This design was run with a modified .lib file in place of the original IHP SG13G2 PDK's. Gate delays, capacitances and power were changed (see the excerpt below), so these are not the results of the original IHP SG13G2. The PDK's .lef, .gds and wire RC files are unchanged.

$ cat config.mk
export PLATFORM = ihp-sg13g2
export DESIGN_NAME = kuznechik_key_sched_ctrl
export DESIGN_NICKNAME = d
export VERILOG_FILES = /design/src/rtl/kuznechik_key_sched_ctrl.sv
export SDC_FILE = /design/constraint.sdc
export NUM_CORES = 2
export LEC_CHECK = 0
export BUFFER_PORTS_ARGS = -buffer_cell sg13g2_buf_4
export CORE_MARGIN = 22
export CORE_UTILIZATION = 55
export CTS_CLUSTER_SIZE = 7
export DETAILED_ROUTE_END_ITERATION = 12
export GPL_TIMING_DRIVEN = 0
export LIB_FILES = /design/modified/sg13g2_stdcell_typ_1p20V_25C.lib
export PLACE_DENSITY = 0.78
export SLEW_MARGIN = 20
export SYNTH_ARGS = -nofsm -noshare
export SYNTH_HDL_FRONTEND = slang
export SYNTH_SLANG_ARGS = --single-unit
$ cat constraint.sdc
create_clock -name clk -period 3 [get_ports clk]
set_input_delay 0.6 -clock clk [delete_from_list [all_inputs] [get_ports clk]]
set_output_delay 0.6 -clock clk [all_outputs]
set_load 0.01 [all_outputs]
$ cat src/rtl/kuznechik_key_sched_ctrl.sv
// ---------------------------------------------------------------------------
// kuznechik_key_sched_ctrl
//
// Sequences an external kuznechik_keygen through one master-key expansion,
// captures the five key pairs it produces into a ten-slot round-key store,
// and serves that store to two requesters (encryptor and decryptor) through
// a round-robin arbiter with a one-cycle read latency.
//
// Ports
//   clk            : clock, rising edge
//   rst_n          : synchronous active-low reset
//   key_load       : one-cycle request to expand master_key
//   master_key     : 256-bit master key, K1 = [255:128], K2 = [127:0]
//   kg_rst_n       : synchronous reset to the keygen (low for one CLR cycle)
//   kg_en          : keygen enable, high while expanding
//   kg_master_key  : latched master key presented to the keygen
//   kg_round_keys  : key pair from keygen, [255:128] odd key, [127:0] even key
//   kg_ready       : key pair valid strobe from keygen
//   busy           : expansion in progress
//   keys_valid     : all ten round keys stored
//   enc_req/enc_idx, dec_req/dec_idx : read requests from the two clients
//   enc_gnt/dec_gnt: combinational grants (at most one per cycle)
//   rd_key         : read data, valid the cycle after a grant
//   enc_rvalid/dec_rvalid : one-cycle read-return strobes
//
// Configuration
//   KUZ_KEYSTORE_ZEROIZE_EN : when defined, the key store is cleared on reset
//   and during the CLR cycle. When undefined the store has no reset and only
//   keys_valid protects stale contents.
// ---------------------------------------------------------------------------
module kuznechik_key_sched_ctrl (
  input  logic         clk,
  input  logic         rst_n,
  input  logic         key_load,
  input  logic [255:0] master_key,
  output logic         kg_rst_n,
  output logic         kg_en,
  output logic [255:0] kg_master_key,
  input  logic [255:0] kg_round_keys,
  input  logic         kg_ready,
  output logic         busy,
  output logic         keys_valid,
  input  logic         enc_req,
  input  logic [3:0]   enc_idx,
  input  logic         dec_req,
  input  logic [3:0]   dec_idx,
  output logic         enc_gnt,
  output logic         dec_gnt,
  output logic [127:0] rd_key,
  output logic         enc_rvalid,
  output logic         dec_rvalid
);

  typedef enum logic [1:0] {
    IDLE  = 2'd0,
    CLR   = 2'd1,
    RUN   = 2'd2,
    READY = 2'd3
  } state_t;

  state_t       state;
  logic [2:0]   pair_cnt;
  logic         prio_dec;
  logic         store_wr;
  logic [3:0]   rd_idx;
  logic [127:0] rd_mux;
  logic [127:0] key_store [10];

  // Expansion sequencer. All keygen-facing controls are registered so the
  // keygen sees clean, glitch-free levels. A key_load is only accepted from
  // IDLE or READY; loads during CLR/RUN are dropped rather than queued.
  always_ff @(posedge clk) begin
    if (!rst_n) begin
      state         <= IDLE;
      kg_rst_n      <= 1'b0;
      kg_en         <= 1'b0;
      busy          <= 1'b0;
      keys_valid    <= 1'b0;
      pair_cnt      <= 3'd0;
      kg_master_key <= '0;
    end else begin
      case (state)
        IDLE, READY: begin
          if (key_load) begin
            kg_master_key <= master_key;
            keys_valid    <= 1'b0;
            kg_rst_n      <= 1'b0;
            kg_en         <= 1'b0;
            pair_cnt      <= 3'd0;
            state         <= CLR;
          end
        end
        CLR: begin
          pair_cnt <= 3'd0;
          kg_rst_n <= 1'b1;
          kg_en    <= 1'b1;
          busy     <= 1'b1;
          state    <= RUN;
        end
        RUN: begin
          if (kg_ready) begin
            // The fifth pair completes the schedule.
            if (pair_cnt == 3'd4) begin
              kg_en      <= 1'b0;
              busy       <= 1'b0;
              keys_valid <= 1'b1;
              state      <= READY;
            end else begin
              pair_cnt <= pair_cnt + 3'd1;
            end
          end
        end
        default: state <= IDLE;
      endcase
    end
  end

  // Pairs are only accepted while RUN; strobes in any other state are ignored.
  assign store_wr = (state == RUN) && kg_ready;

  // Round-key store. Pair n lands in slots 2n (odd key) and 2n+1 (even key).
`ifdef KUZ_KEYSTORE_ZEROIZE_EN
  always_ff @(posedge clk) begin
    if (!rst_n || (state == CLR)) begin
      for (int i = 0; i < 10; i++) begin
        key_store[i] <= '0;
      end
    end else if (store_wr) begin
      for (int i = 0; i < 5; i++) begin
        if (pair_cnt == 3'(i)) begin
          key_store[2*i]   <= kg_round_keys[255:128];
          key_store[2*i+1] <= kg_round_keys[127:0];
        end
      end
    end
  end
`else
  always_ff @(posedge clk) begin
    if (rst_n && store_wr) begin
      for (int i = 0; i < 5; i++) begin
        if (pair_cnt == 3'(i)) begin
          key_store[2*i]   <= kg_round_keys[255:128];
          key_store[2*i+1] <= kg_round_keys[127:0];
        end
      end
    end
  end
`endif

  // Grant logic: nothing is granted until the whole schedule is in place.
  // Under contention the priority holder wins; prio_dec=0 means enc holds it.
  assign enc_gnt = keys_valid && enc_req && (!dec_req || !prio_dec);
  assign dec_gnt = keys_valid && dec_req && (!enc_req ||  prio_dec);

  assign rd_idx = dec_gnt ? dec_idx : enc_idx;

  // Out-of-range indices (10..15) match no slot and read back as zero.
  always_comb begin
    rd_mux = '0;
    for (int i = 0; i < 10; i++) begin
      if (rd_idx == 4'(i)) begin
        rd_mux = key_store[i];
      end
    end
  end

  // Read return and priority rotation. rd_key holds its last value between
  // reads; the rvalid strobes qualify it.
  always_ff @(posedge clk) begin
    if (!rst_n) begin
      rd_key     <= '0;
      enc_rvalid <= 1'b0;
      dec_rvalid <= 1'b0;
      prio_dec   <= 1'b0;
    end else begin
      enc_rvalid <= enc_gnt;
      dec_rvalid <= dec_gnt;
      if (enc_gnt || dec_gnt) begin
        rd_key <= rd_mux;
      end
      if (keys_valid && enc_req && dec_req) begin
        prio_dec <= ~prio_dec;
      end
    end
  end

endmodule

$ cat ihp-sg13g2_excerpts/config.mk
# From ihp-sg13g2/config.mk (excerpt)
# The design's config.mk overrides what is set with ?=.
export DONT_USE_CELLS += \
sg13g2_lgcp_1 \
sg13g2_sighold \
sg13g2_slgcp_1 \
sg13g2_dfrbp_2
export MIN_ROUTING_LAYER    ?= Metal2
export MAX_ROUTING_LAYER    ?= Metal5
$ cat ihp-sg13g2_excerpts/tech.lef
# From ihp-sg13g2/lef/sg13g2_tech.lef (excerpt)
LAYER Metal1
  TYPE ROUTING ;
  DIRECTION HORIZONTAL ;
  PITCH 0.42 ;
  WIDTH 0.16 ;
END Metal1
LAYER Metal2
  TYPE ROUTING ;
  DIRECTION VERTICAL ;
  PITCH 0.48 ;
  WIDTH 0.20 ;
END Metal2
LAYER Metal3
  TYPE ROUTING ;
  DIRECTION HORIZONTAL ;
  PITCH 0.42 ;
  WIDTH 0.20 ;
END Metal3
LAYER Metal4
  TYPE ROUTING ;
  DIRECTION VERTICAL ;
  PITCH 0.48 ;
  WIDTH 0.20 ;
END Metal4
LAYER Metal5
  TYPE ROUTING ;
  DIRECTION HORIZONTAL ;
  PITCH 0.42 ;
  WIDTH 0.20 ;
END Metal5
# From ihp-sg13g2/lef/sg13g2_stdcell.lef (excerpt)
SITE CoreSite
  CLASS CORE ;
  SIZE 0.48 BY 3.78 ;
END CoreSite
$ cat ihp-sg13g2_excerpts/setRC.tcl
# From ihp-sg13g2/setRC.tcl (excerpt)
# Resistance in kohm and capacitance in pF, per um of wire. Final timing uses extracted values instead.
set_layer_rc -layer Metal2 -resistance 2.53519E-03 -capacitance 1.69121E-04
set_layer_rc -layer Metal3 -resistance 1.54329E-03 -capacitance 1.82832E-04
set_layer_rc -layer Metal4 -resistance 6.31424E-04 -capacitance 1.66454E-04
set_layer_rc -layer Metal5 -resistance 6.84051E-04 -capacitance 8.57431E-05
set_wire_rc -signal -resistance 2.07259E-03 -capacitance 1.73072E-04
set_wire_rc -clock -resistance 2.48603E-03 -capacitance 1.44812E-04
$ cat ihp-sg13g2_excerpts/modified/cells.lib
/* modified .lib (not the original values) */
/* Excerpt of the modified library that the flow read. It holds, for a selection of cell families,
   the type with the most total area after synthesis. Some cells of the worst setup path after
   synthesis are included. Delay tables are given for some arcs of that path, cut to the rows and
   columns near its slews and loads. Of an arc's conditions, only those that set its delay on the
   path are kept. The other tables are samples, cut to their first index points. Other cells,
   attributes and tables are omitted. */
/* /design/modified/sg13g2_stdcell_typ_1p20V_25C.lib (modified) */
library (sg13g2_stdcell_typ_1p20V_25C) {
  delay_model : table_lookup;
  capacitive_load_unit (1,pf);
  leakage_power_unit : "1pW";
  time_unit : "1ns";
  voltage_unit : "1V";
  input_threshold_pct_fall : 50;
  input_threshold_pct_rise : 50;
  nom_voltage : 1.2;
  output_threshold_pct_fall : 50;
  output_threshold_pct_rise : 50;
  slew_lower_threshold_pct_fall : 20;
  slew_lower_threshold_pct_rise : 20;
  slew_upper_threshold_pct_fall : 80;
  slew_upper_threshold_pct_rise : 80;
  power_lut_template (POWER_7x7ds1) {
    variable_1 : input_transition_time;
    variable_2 : total_output_net_capacitance;
  }
  lu_table_template (TIMING_DELAY_7x7ds1) {
    variable_1 : input_net_transition;
    variable_2 : total_output_net_capacitance;
  }
  power_lut_template (passive_POWER_7x1ds1) {
    variable_1 : input_transition_time;
  }
  cell (sg13g2_a21oi_2) {
    area : 14.5152;
    pin (Y) {
      direction : "output";
      function : "!((A1*A2)+B1)";
      timing () {
        related_pin : "A2";
        timing_sense : negative_unate;
        timing_type : combinational;
        cell_fall (TIMING_DELAY_7x7ds1) {
          index_1 ("0.0186, 0.0966");
          index_2 ("0.001, 0.0468, 0.078");
          values ( \
            "0.0631239, 0.213784, 0.313201", \
            "0.106486, 0.271734, 0.37194" \
          );
        }
      }
      timing () {
        related_pin : "B1";
        timing_sense : negative_unate;
        timing_type : combinational;
        when : "(A1 * !A2)";
        cell_rise (TIMING_DELAY_7x7ds1) {
          index_1 ("0.0186, 0.0966, 0.174");
          index_2 ("0.001, 0.0468");
          values ( \
            "0.0623088, 0.274657", \
            "0.102384, 0.329273", \
            "0.125812, 0.381819" \
          );
        }
      }
    }
    pin (A1) {
      direction : "input";
      capacitance : 0.00680126;
      rise_capacitance : 0.00673699;
      fall_capacitance : 0.00686551;
    }
    pin (A2) {
      direction : "input";
      capacitance : 0.00711393;
      rise_capacitance : 0.00722049;
      fall_capacitance : 0.00700736;
    }
    pin (B1) {
      direction : "input";
      capacitance : 0.00659893;
      rise_capacitance : 0.00676453;
      fall_capacitance : 0.00643332;
    }
  }
  cell (sg13g2_a22oi_1) {
    area : 10.8486;
    cell_leakage_power : 109.703;
    pin (Y) {
      direction : "output";
      function : "!((A1*A2)+(B1*B2))";
      timing () {
        related_pin : "B1";
        timing_sense : negative_unate;
        timing_type : combinational;
        when : "(A1 * !A2)";
        cell_rise (TIMING_DELAY_7x7ds1) {
          index_1 ("0.0186, 0.0966");
          index_2 ("0.001, 0.0234");
          values ( \
            "0.0883689, 0.293392", \
            "0.13577, 0.349102" \
          );
        }
      }
    }
    pin (A1) {
      direction : "input";
      capacitance : 0.00363122;
      rise_capacitance : 0.00360427;
      fall_capacitance : 0.00365818;
    }
    pin (A2) {
      direction : "input";
      capacitance : 0.00362196;
      rise_capacitance : 0.00368206;
      fall_capacitance : 0.00356187;
    }
    pin (B1) {
      direction : "input";
      capacitance : 0.00355431;
      rise_capacitance : 0.00371481;
      fall_capacitance : 0.00339382;
    }
    pin (B2) {
      direction : "input";
      capacitance : 0.00352801;
      rise_capacitance : 0.00360218;
      fall_capacitance : 0.00345384;
    }
  }
  cell (sg13g2_and2_1) {
    area : 9.072;
    cell_leakage_power : 155.499;
    pin (X) {
      direction : "output";
      function : "(A*B)";
    }
    pin (A) {
      direction : "input";
      capacitance : 0.00355958;
      rise_capacitance : 0.00356212;
      fall_capacitance : 0.00355704;
    }
    pin (B) {
      direction : "input";
      capacitance : 0.00355057;
      rise_capacitance : 0.0036253;
      fall_capacitance : 0.00347584;
    }
  }
  cell (sg13g2_and4_1) {
    area : 14.5152;
    pin (X) {
      direction : "output";
      function : "(A*B*C*D)";
      timing () {
        related_pin : "D";
        timing_sense : positive_unate;
        timing_type : combinational;
        cell_rise (TIMING_DELAY_7x7ds1) {
          index_1 ("0.0966, 0.174");
          index_2 ("0.001, 0.0234, 0.039");
          values ( \
            "0.276571, 0.413899, 0.488809", \
            "0.310443, 0.449496, 0.524388" \
          );
        }
      }
    }
    pin (A) {
      direction : "input";
      capacitance : 0.00331768;
      rise_capacitance : 0.00329896;
      fall_capacitance : 0.0033364;
    }
    pin (B) {
      direction : "input";
      capacitance : 0.00349411;
      rise_capacitance : 0.00354236;
      fall_capacitance : 0.00344583;
    }
    pin (C) {
      direction : "input";
      capacitance : 0.00348767;
      rise_capacitance : 0.00354896;
      fall_capacitance : 0.00342637;
    }
    pin (D) {
      direction : "input";
      capacitance : 0.00349881;
      rise_capacitance : 0.00357332;
      fall_capacitance : 0.00342429;
    }
  }
  cell (sg13g2_buf_16) {
    area : 45.36;
    cell_leakage_power : 1607.05;
    pin (X) {
      direction : "output";
      function : "A";
      internal_power () {
        related_pin : "A";
        rise_power (POWER_7x7ds1) {
          index_1 ("0.0186, 0.0966, 0.174");
          index_2 ("0.001, 0.3744");
          values ( \
            "0.0820372, 0.0912938", \
            "0.0807472, 0.0871721", \
            "0.0820613, 0.085764" \
          );
        }
      }
    }
    pin (A) {
      direction : "input";
      capacitance : 0.0201189;
      rise_capacitance : 0.0204562;
      fall_capacitance : 0.0197815;
    }
  }
  cell (sg13g2_buf_8) {
    area : 23.5872;
    pin (X) {
      direction : "output";
      function : "A";
      timing () {
        related_pin : "A";
        timing_sense : positive_unate;
        timing_type : combinational;
        cell_rise (TIMING_DELAY_7x7ds1) {
          index_1 ("0.0186, 0.0966, 0.174, 0.3294");
          index_2 ("0.001, 0.1872");
          values ( \
            "0.0737489, 0.169899", \
            "0.123656, 0.221357", \
            "0.156124, 0.256418", \
            "0.203074, 0.309259" \
          );
        }
      }
    }
    pin (A) {
      direction : "input";
      capacitance : 0.0101076;
      rise_capacitance : 0.0102764;
      fall_capacitance : 0.00993881;
    }
  }
  cell (sg13g2_dfrbpq_1) {
    area : 48.9888;
    cell_leakage_power : 479.885;
    pin (Q) {
      direction : "output";
      function : "IQ";
      timing () {
        related_pin : "CLK";
        timing_sense : non_unate;
        timing_type : rising_edge;
        cell_rise (TIMING_DELAY_7x7ds1) {
          index_1 ("0.0186, 0.0966, 0.174");
          index_2 ("0.001, 0.0234, 0.039");
          values ( \
            "0.178196, 0.252574, 0.301954", \
            "0.221027, 0.29606, 0.345573", \
            "0.250289, 0.325185, 0.374685" \
          );
        }
      }
    }
    pin (CLK) {
      direction : "input";
      capacitance : 0.00307434;
      rise_capacitance : 0.00329598;
      fall_capacitance : 0.00281577;
      internal_power () {
        rise_power (passive_POWER_7x1ds1) {
          index_1 ("0.0186, 0.0966");
          values ( \
            "0.013919, 0.0134322" \
          );
        }
      }
    }
    pin (D) {
      direction : "input";
      capacitance : 0.00157578;
      rise_capacitance : 0.00156458;
      fall_capacitance : 0.00158699;
    }
    pin (RESET_B) {
      direction : "input";
      capacitance : 0.00564619;
      rise_capacitance : 0.00565721;
      fall_capacitance : 0.005637;
    }
    ff (IQ,IQN) {
      clear : "RESET_B'";
      clocked_on : "CLK";
      next_state : "D";
    }
  }
  cell (sg13g2_inv_1) {
    area : 5.4432;
    cell_leakage_power : 42.8422;
    pin (Y) {
      direction : "output";
      function : "!(A)";
      timing () {
        related_pin : "A";
        timing_sense : negative_unate;
        timing_type : combinational;
        cell_rise (TIMING_DELAY_7x7ds1) {
          index_1 ("0.0186, 0.0966, 0.174");
          index_2 ("0.001, 0.0234, 0.039");
          values ( \
            "0.034343, 0.141778, 0.213989", \
            "0.0665218, 0.212723, 0.287811", \
            "0.082597, 0.26892, 0.352766" \
          );
        }
      }
    }
    pin (A) {
      direction : "input";
      capacitance : 0.00344094;
      rise_capacitance : 0.00350304;
      fall_capacitance : 0.00337885;
    }
  }
  cell (sg13g2_mux2_1) {
    area : 18.144;
    cell_leakage_power : 211.852;
    pin (X) {
      direction : "output";
      function : "(!S*A0)+(S*A1)";
      internal_power () {
        related_pin : "S";
        rise_power (POWER_7x7ds1) {
          index_1 ("0.0186, 0.0966");
          index_2 ("0.001, 0.0234, 0.039");
          values ( \
            "0.00835063, 0.00870078, 0.00872608", \
            "0.0082666, 0.00859899, 0.00865272" \
          );
        }
      }
    }
    pin (A0) {
      direction : "input";
      capacitance : 0.00364252;
      rise_capacitance : 0.00369814;
      fall_capacitance : 0.00358688;
    }
    pin (A1) {
      direction : "input";
      capacitance : 0.00377884;
      rise_capacitance : 0.00383424;
      fall_capacitance : 0.00372344;
    }
    pin (S) {
      direction : "input";
      capacitance : 0.00661591;
      rise_capacitance : 0.00667653;
      fall_capacitance : 0.00655528;
    }
  }
  cell (sg13g2_mux2_2) {
    area : 19.9584;
    pin (X) {
      direction : "output";
      function : "(!S*A0)+(S*A1)";
      timing () {
        related_pin : "S";
        timing_sense : negative_unate;
        timing_type : combinational;
        when : "(A0 * !A1)";
        cell_fall (TIMING_DELAY_7x7ds1) {
          index_1 ("0.0186, 0.0966");
          index_2 ("0.001, 0.0468");
          values ( \
            "0.287928, 0.429397", \
            "0.347971, 0.489893" \
          );
        }
      }
    }
    pin (A0) {
      direction : "input";
      capacitance : 0.00363142;
      rise_capacitance : 0.00368313;
      fall_capacitance : 0.00357971;
    }
    pin (A1) {
      direction : "input";
      capacitance : 0.0037666;
      rise_capacitance : 0.00381849;
      fall_capacitance : 0.00371471;
    }
    pin (S) {
      direction : "input";
      capacitance : 0.00660526;
      rise_capacitance : 0.00666607;
      fall_capacitance : 0.00654443;
    }
  }
  cell (sg13g2_nand2_2) {
    area : 10.8864;
    pin (Y) {
      direction : "output";
      function : "!(A*B)";
      timing () {
        related_pin : "B";
        timing_sense : negative_unate;
        timing_type : combinational;
        cell_fall (TIMING_DELAY_7x7ds1) {
          index_1 ("0.0186, 0.0966");
          index_2 ("0.001, 0.0468");
          values ( \
            "0.060707, 0.241065", \
            "0.103813, 0.307977" \
          );
        }
      }
    }
    pin (A) {
      direction : "input";
      capacitance : 0.00749277;
      rise_capacitance : 0.00761685;
      fall_capacitance : 0.0073687;
    }
    pin (B) {
      direction : "input";
      capacitance : 0.00765559;
      rise_capacitance : 0.0079761;
      fall_capacitance : 0.00733509;
    }
  }
  cell (sg13g2_nand2b_1) {
    area : 9.072;
    cell_leakage_power : 138.907;
    pin (Y) {
      direction : "output";
      function : "!(!A_N*B)";
    }
    pin (A_N) {
      direction : "input";
      capacitance : 0.00300452;
      rise_capacitance : 0.00304461;
      fall_capacitance : 0.00296443;
    }
    pin (B) {
      direction : "input";
      capacitance : 0.004054;
      rise_capacitance : 0.00421257;
      fall_capacitance : 0.00389543;
    }
  }
  cell (sg13g2_nor2_1) {
    area : 7.2576;
    cell_leakage_power : 54.7295;
    pin (Y) {
      direction : "output";
      function : "!(A+B)";
      timing () {
        related_pin : "A";
        timing_sense : negative_unate;
        timing_type : combinational;
        cell_rise (TIMING_DELAY_7x7ds1) {
          index_1 ("0.0186, 0.0966");
          index_2 ("0.001, 0.0234");
          values ( \
            "0.0453037, 0.18675", \
            "0.0708594, 0.220363" \
          );
        }
      }
    }
    pin (A) {
      direction : "input";
      capacitance : 0.00419614;
      rise_capacitance : 0.00415681;
      fall_capacitance : 0.00423547;
    }
    pin (B) {
      direction : "input";
      capacitance : 0.0040283;
      rise_capacitance : 0.00413002;
      fall_capacitance : 0.00392657;
    }
  }
  cell (sg13g2_o21ai_1) {
    area : 9.072;
    cell_leakage_power : 98.7792;
    pin (Y) {
      direction : "output";
      function : "!((A1+A2)*B1)";
      timing () {
        related_pin : "A1";
        timing_sense : negative_unate;
        timing_type : combinational;
        cell_rise (TIMING_DELAY_7x7ds1) {
          index_1 ("0.0186, 0.0966, 0.174");
          index_2 ("0.001, 0.0234, 0.039");
          values ( \
            "0.0755309, 0.252699, 0.374012", \
            "0.107744, 0.289316, 0.410949", \
            "0.128689, 0.320654, 0.442733" \
          );
        }
      }
    }
    pin (A1) {
      direction : "input";
      capacitance : 0.00401214;
      rise_capacitance : 0.00412237;
      fall_capacitance : 0.00390191;
    }
    pin (A2) {
      direction : "input";
      capacitance : 0.00397531;
      rise_capacitance : 0.00419777;
      fall_capacitance : 0.00375286;
    }
    pin (B1) {
      direction : "input";
      capacitance : 0.00381946;
      rise_capacitance : 0.00392655;
      fall_capacitance : 0.00371237;
    }
  }
  cell (sg13g2_or3_1) {
    area : 12.7008;
    cell_leakage_power : 76.8115;
    pin (X) {
      direction : "output";
      function : "(A+B+C)";
      timing () {
        related_pin : "A";
        timing_sense : positive_unate;
        timing_type : combinational;
        cell_rise (TIMING_DELAY_7x7ds1) {
          index_1 ("0.0186, 0.0966");
          index_2 ("0.001, 0.0234");
          values ( \
            "0.0813411, 0.166568", \
            "0.132857, 0.218581" \
          );
        }
      }
    }
    pin (A) {
      direction : "input";
      capacitance : 0.00254235;
      rise_capacitance : 0.00255271;
      fall_capacitance : 0.00253199;
    }
    pin (B) {
      direction : "input";
      capacitance : 0.00247708;
      rise_capacitance : 0.00251309;
      fall_capacitance : 0.00244106;
    }
    pin (C) {
      direction : "input";
      capacitance : 0.00235502;
      rise_capacitance : 0.0024494;
      fall_capacitance : 0.00226064;
    }
  }
  cell (sg13g2_tiehi) {
    area : 7.2576;
    cell_leakage_power : 58.0661;
    pin (L_HI) {
      direction : "output";
      function : "1";
    }
  }
  cell (sg13g2_xnor2_1) {
    area : 14.5152;
    cell_leakage_power : 235.668;
    pin (Y) {
      direction : "output";
      function : "!(A^B)";
      timing () {
        related_pin : "A";
        timing_sense : non_unate;
        timing_type : combinational;
        cell_rise (TIMING_DELAY_7x7ds1) {
          index_1 ("0.0186, 0.0966, 0.174");
          index_2 ("0.001, 0.0234, 0.039");
          values ( \
            "0.0723468, 0.247932, 0.367542", \
            "0.108977, 0.290715, 0.410809", \
            "0.131733, 0.327668, 0.448799" \
          );
        }
      }
    }
    pin (A) {
      direction : "input";
      capacitance : 0.00612775;
      rise_capacitance : 0.00616393;
      fall_capacitance : 0.00609157;
    }
    pin (B) {
      direction : "input";
      capacitance : 0.00554626;
      rise_capacitance : 0.00556947;
      fall_capacitance : 0.00552304;
    }
  }
}
The following results are with the modified .lib, not the original.
---- The excerpt's cells in the synthesized netlist ----
instances and area
  cell type                      count  area (um^2)
  dfrbpq_1                       1676   82105.2
  mux2_1                         1539   27923.6
  buf_16                         155    7030.8
  a22oi_1                        386    4187.6
  and2_1                         389    3529.0
  buf_8                          128    3019.2
  and4_1                         128    1857.9
  a21oi_2                        127    1843.4
  o21ai_1                        137    1242.9
  mux2_2                         7      139.7
  nor2_1                         18     130.6
  nand2b_1                       9      81.6
  nand2_2                        2      21.8
  inv_1                          3      16.3
  xnor2_1                        1      14.5
  or3_1                          1      12.7
  tiehi                          1      7.3
  types not in the excerpt (17)  695    6745.9
  total                          5402   139910.1

---- Slew, load and delay along the worst setup path after synthesis ----
OpenSTA, ideal clock, no wires.
start of the path
  kind .................................... in2reg
  input arrival ........................... 0.6000 ns
arcs
  cell type  pins     transitions   slew at the input (ns)  output load (pF)  cell delay (ns)
  buf_8      A -> X   rise -> rise  0.0000                  0.0240            0.0737
  nand2_2    B -> Y   rise -> fall  0.0325                  0.0064            0.0903
  a21oi_2    B1 -> Y  fall -> rise  0.0651                  0.0236            0.1954
  buf_8      A -> X   rise -> rise  0.1969                  0.0670            0.1989
  mux2_2     S -> X   rise -> fall  0.0699                  0.0099            0.3551
  buf_8      A -> X   fall -> fall  0.0849                  0.0479            0.1471
  buf_16     A -> X   fall -> fall  0.0466                  0.1582            0.1380
  buf_16     A -> X   fall -> fall  0.0605                  0.0339            0.1174
  a22oi_1    B1 -> Y  fall -> rise  0.0313                  0.0036            0.1198
  and4_1     D -> X   rise -> rise  0.1115                  0.0072            0.3213
  a21oi_2    A2 -> Y  rise -> fall  0.0924                  0.0016            0.1063
at the end point
  data arrival time ....................... 2.4632 ns
  required time ........................... 2.8356 ns
  setup slack ............................. 0.3724 ns

The following results are with the modified .lib, not the original.
==> run summary <==
The filler cell count in the final layout came out at 9,808. In this run the worst path has a maximum fanout of 8. By area the synthesized netlist is led by sg13g2_dfrbpq_1, sg13g2_mux2_1, sg13g2_buf_16, sg13g2_a22oi_1, sg13g2_and2_1. The synthesized design spends more area on one cell type than any other, namely sg13g2_dfrbpq_1. The tools report the number of synthesis warnings as 1. The mean instance size in the synthesized netlist was 25.9 um2; the initial DRC count was 3,778. Between clock sinks in the finished design, the worst skew comes to 0.0148 ns. Traced cell by cell, the critical path runs through nand2_2 > a21oi_2 > buf_8 > buf_16 > mux2_2 > buf_8 > buf_16 > buf_16 > buf_8 > buf_4 > a22oi_1 > and4_1 > a21oi_2. The clock latency of the later-clocked register in the worst-skew pair was 0.64 ns. The total area inside the core boundary comes to 253,000 um2. The tools report the effective utilization at floorplan as 55.2%.

Synthesis handed over a netlist of 5,402 instances. The flip-flop and latch count after synthesis was 1,676. Once detail routing completed, the nets flagged for antenna violations numbered 0. In this run the horizontal extent of the chip is 548 um.

The total number of H-tree levels is 6. At the placement stage, the worst setup path has a slack of -2.66 ns. Input and output buffers added on the ports amount to 650. Sequential elements use 58.7% of the synthesized area.

After synthesis, the netlist uses 34 different library cells. The share of the clock period used by the worst path came out at 97.5%. For the finished layout, the period the worst path requires is 2.93 ns. For the total wire length, the log shows 386,000 um.

Together, buffers and inverters on the worst path number 7. Once placement completed, the tool counted placed cells totaling 8,083. The logs give 342 MHz for the fmax and 0.343 ns for the worst slack on hold paths. The tools report the max-capacitance violation count as 0.

On the critical path, the stage with the largest delay is an instance of sg13g2_and4_1. The clock passes through at most 4 buffers. Launch instance of the worst min-delay path: dec_req.

After clock tree synthesis, the clock-pin slew on the worst setup and hold paths is 0.03 ns. The first global-routing pass estimated 526,000 um of wire. The routed length per placed instance works out to 45.6 um. The logs give 8,459 for the filler-free cell count of the finished design and 0 for the tap cell instance count. The global routing usage on Metal3 came out at 27.2%.

For the area of the multi-input gates, the log shows 44,500 um2. The via count normalized by instance count came out at 6.24. The run gives 3.41 ns as the worst path arrival time. The type of the worst min-delay path is primary input to flop. Data required time of the worst path: 3.48 ns.

The area share of the largest cell type after synthesis works out to 58.7%. The run finished, with violations left. The post-synthesis instance area came out at 140,000 um2. Summed over all layers, the global routing overflow is 0.

The tree is rooted in a sg13g2_buf_16. The area of the die came out at 301,000 um2. The final reports fail on fanout limit. The max-slew violation count was 0. The final hold violation count came out at 0.

After clock tree synthesis, the flow added hold-fix buffers numbering 0. Setup violations remaining at the end of the flow were counted as 0. Grouping stages by cell kind, the critical path spends the most delay in buffers and inverters. The ratio of cells with drive above 1 in the final layout was 20.8%; the max-fanout violation count was 1. In the routed design, unresolved DRC markers number 0. The CTS sink count is 1,676. The type of destination of the critical path is a flop. The detailed-router iteration count before antenna repair was 6.

The half-perimeter wire length after placement is 302,000 um. Global routing used 1.41% of the available Metal4 tracks. The die is 548 um tall. The run gives 16.0% as the global-route usage over all layers. TritonCTS built the clock tree.

Layout net count: 8,965. STA classifies the critical path startpoint as a flop. The tools report the via total after detailed routing as 52,700. The run gives 36.5% as the Metal2 track demand over resource in global routing. The startpoint of the most critical register-to-register path was keys_valid$_SDFFE_PN0P_. Routability-driven placement finished with a final weighted congestion of 0.682.

For this design the static power due to leakage is 6.36 uW. Slew at the pin closest to its max-slew limit: 0.799 ns. The cell with the most instances after synthesis was sg13g2_dfrbpq_1. The largest single stage delay on the critical path is 0.41 ns.

Compared with the post-synthesis result, the final layout area differs by 30.1%. The power density over cell area is 417 nW/um2. The critical path in this run is classified as flop to flop. In the final layout, flip-flops and latches occupy 82,100 um2.

The number of antenna violations at the first check in global routing was 36. Start point of the critical path: keys_valid$_SDFFE_PN0P_. In this run the core area contains 133 standard-cell rows. IR analysis of the VDD net gives a maximum drop of 11.8 mV. Headroom to the max-slew limit came out at 68.1%. The tools report the top-level port count as 918. In the synthesized netlist the dominant register cell turns out to be sg13g2_dfrbpq_1. Worst setup slack after layout: 0.0745 ns.

For the number of global-route vias before repair, the log shows 54,300. Setup repair after global routing could not meet its margin everywhere. By count the netlist is led by sg13g2_dfrbpq_1, sg13g2_mux2_1, sg13g2_and2_1. Metal2 is the most crowded layer. The logs give 321 for the total CTS buffers and 17 for the largest net degree at the start of global routing.
[cell usage in the layout (no fill, tap or decap), types with 2 or more instances in the layout]
master            synthesis  layout
sg13g2_nand2b_2           2       2
sg13g2_buf_1            317     459
sg13g2_and2_1           389     389
sg13g2_mux2_1          1539    1538
sg13g2_nand2b_1           9       9
sg13g2_and4_2             0       8
sg13g2_inv_2              2       2
sg13g2_a21oi_1          138     132
sg13g2_buf_4             52     779
sg13g2_nor3_2             3       3
sg13g2_buf_16           155     521
sg13g2_a22oi_1          386     386
sg13g2_and4_1           128     120
sg13g2_nand2_2            2       2
sg13g2_dfrbpq_1        1676    1675
sg13g2_buf_8            128     152
sg13g2_o21ai_1          137     137
sg13g2_nand2_1            7       7
sg13g2_tiehi              1    1676
sg13g2_nor2_1            18      18
sg13g2_buf_2             24     141
sg13g2_nand3b_1           2       2
sg13g2_nor2b_1            2       2
sg13g2_a21oi_2          127     133
sg13g2_antennanp          0       5
sg13g2_inv_1              3       3
sg13g2_nor4_1             2       2
sg13g2_nor3_1            12      12
sg13g2_mux2_2             7       8
sg13g2_a221oi_1         128     128
[layer usage]
layer / routed length [um] / vias to the layer above
Metal2: 184000 / 25500
Metal4: 20400 / 93
Metal1: - / 25300
Metal5: 805 / -
Metal3: 181000 / 1875
[worst register-to-register path: cells and delay by family (launching register included)]
kind                   cells  stage delay (ns)
AO/OA/AOI/OAI              3             0.59
buffers and inverters      7             1.03
flip-flops                 1             0.26
multiplexers               1             0.35
AND/OR/NAND/NOR            2             0.54
[through the flow]
step	utilization, %	TNS, ns	power, uW	cell area [um2]
after global placement	63.7	-17.52	49100	162000
after floorplan	-	0	47300	152000
after detailed placement	64.8	-542.79	49500	164000
after global routing	71.8	-0.689	77100	182000
after CTS	71.4	-0.0780	75600	181000
final	71.8	0	75900	182000
[report_power, final]
part           internal (uW)  switching [uW]  total [uW]
Combinational           3170            2480        5650
Clock                  18300            8290       26600
Sequential             42600            1090       43700
[cell type report]
cell class	instances	area share, %
flip-flops and latches	1676	45.1
plain buffers	673	7.44
repair buffers	1042	7.86
clock buffers	337	8.40
multi-input cells	3044	24.5
tie cells	1676	6.68
diodes	5	0.0150
inverters	5	0.0169
clock inverters	1	0.00598
[path summary, 6_finish.rpt]
kind / slack (ns) / cells after the start / to
min reg2reg: 0.43 / 2 / kg_en$_SDFFE_PN0P_
max reg2reg: 0.07 / 13 / rd_key[10]$_SDFFE_PN0P_
max: 0.07 / 13 / rd_key[10]$_SDFFE_PN0P_
min: 0.34 / 4 / prio_dec$_SDFFE_PN0P_
[cell families after synthesis]
family	after synthesis	synth area share, %
other cells	1	0.00519
simple gates	581	4.28
xor+xnor	1	0.0104
flops	1676	58.7
compound gates	916	7.42
mux	1546	20.1
buf+inv	681	9.54
[registers in the layout, summed over array words and instances, names as in the netlist]
signal and flops:
key_store 1280, prio_dec 1, state 2, dec_rvalid 1, rd_key 128, busy 1
kg_rst_n 1, keys_valid 1, kg_en 1, kg_master_key 256, pair_cnt 3, enc_rvalid 1
[repair_timing]
action,in CTS,in global routing
resized for setup,336,136
hold endpoints to repair,0,0
pin swaps,60,75
setup endpoints to repair,867,818
setup buffers,9,26
Power figures use the tool's default switching activity.
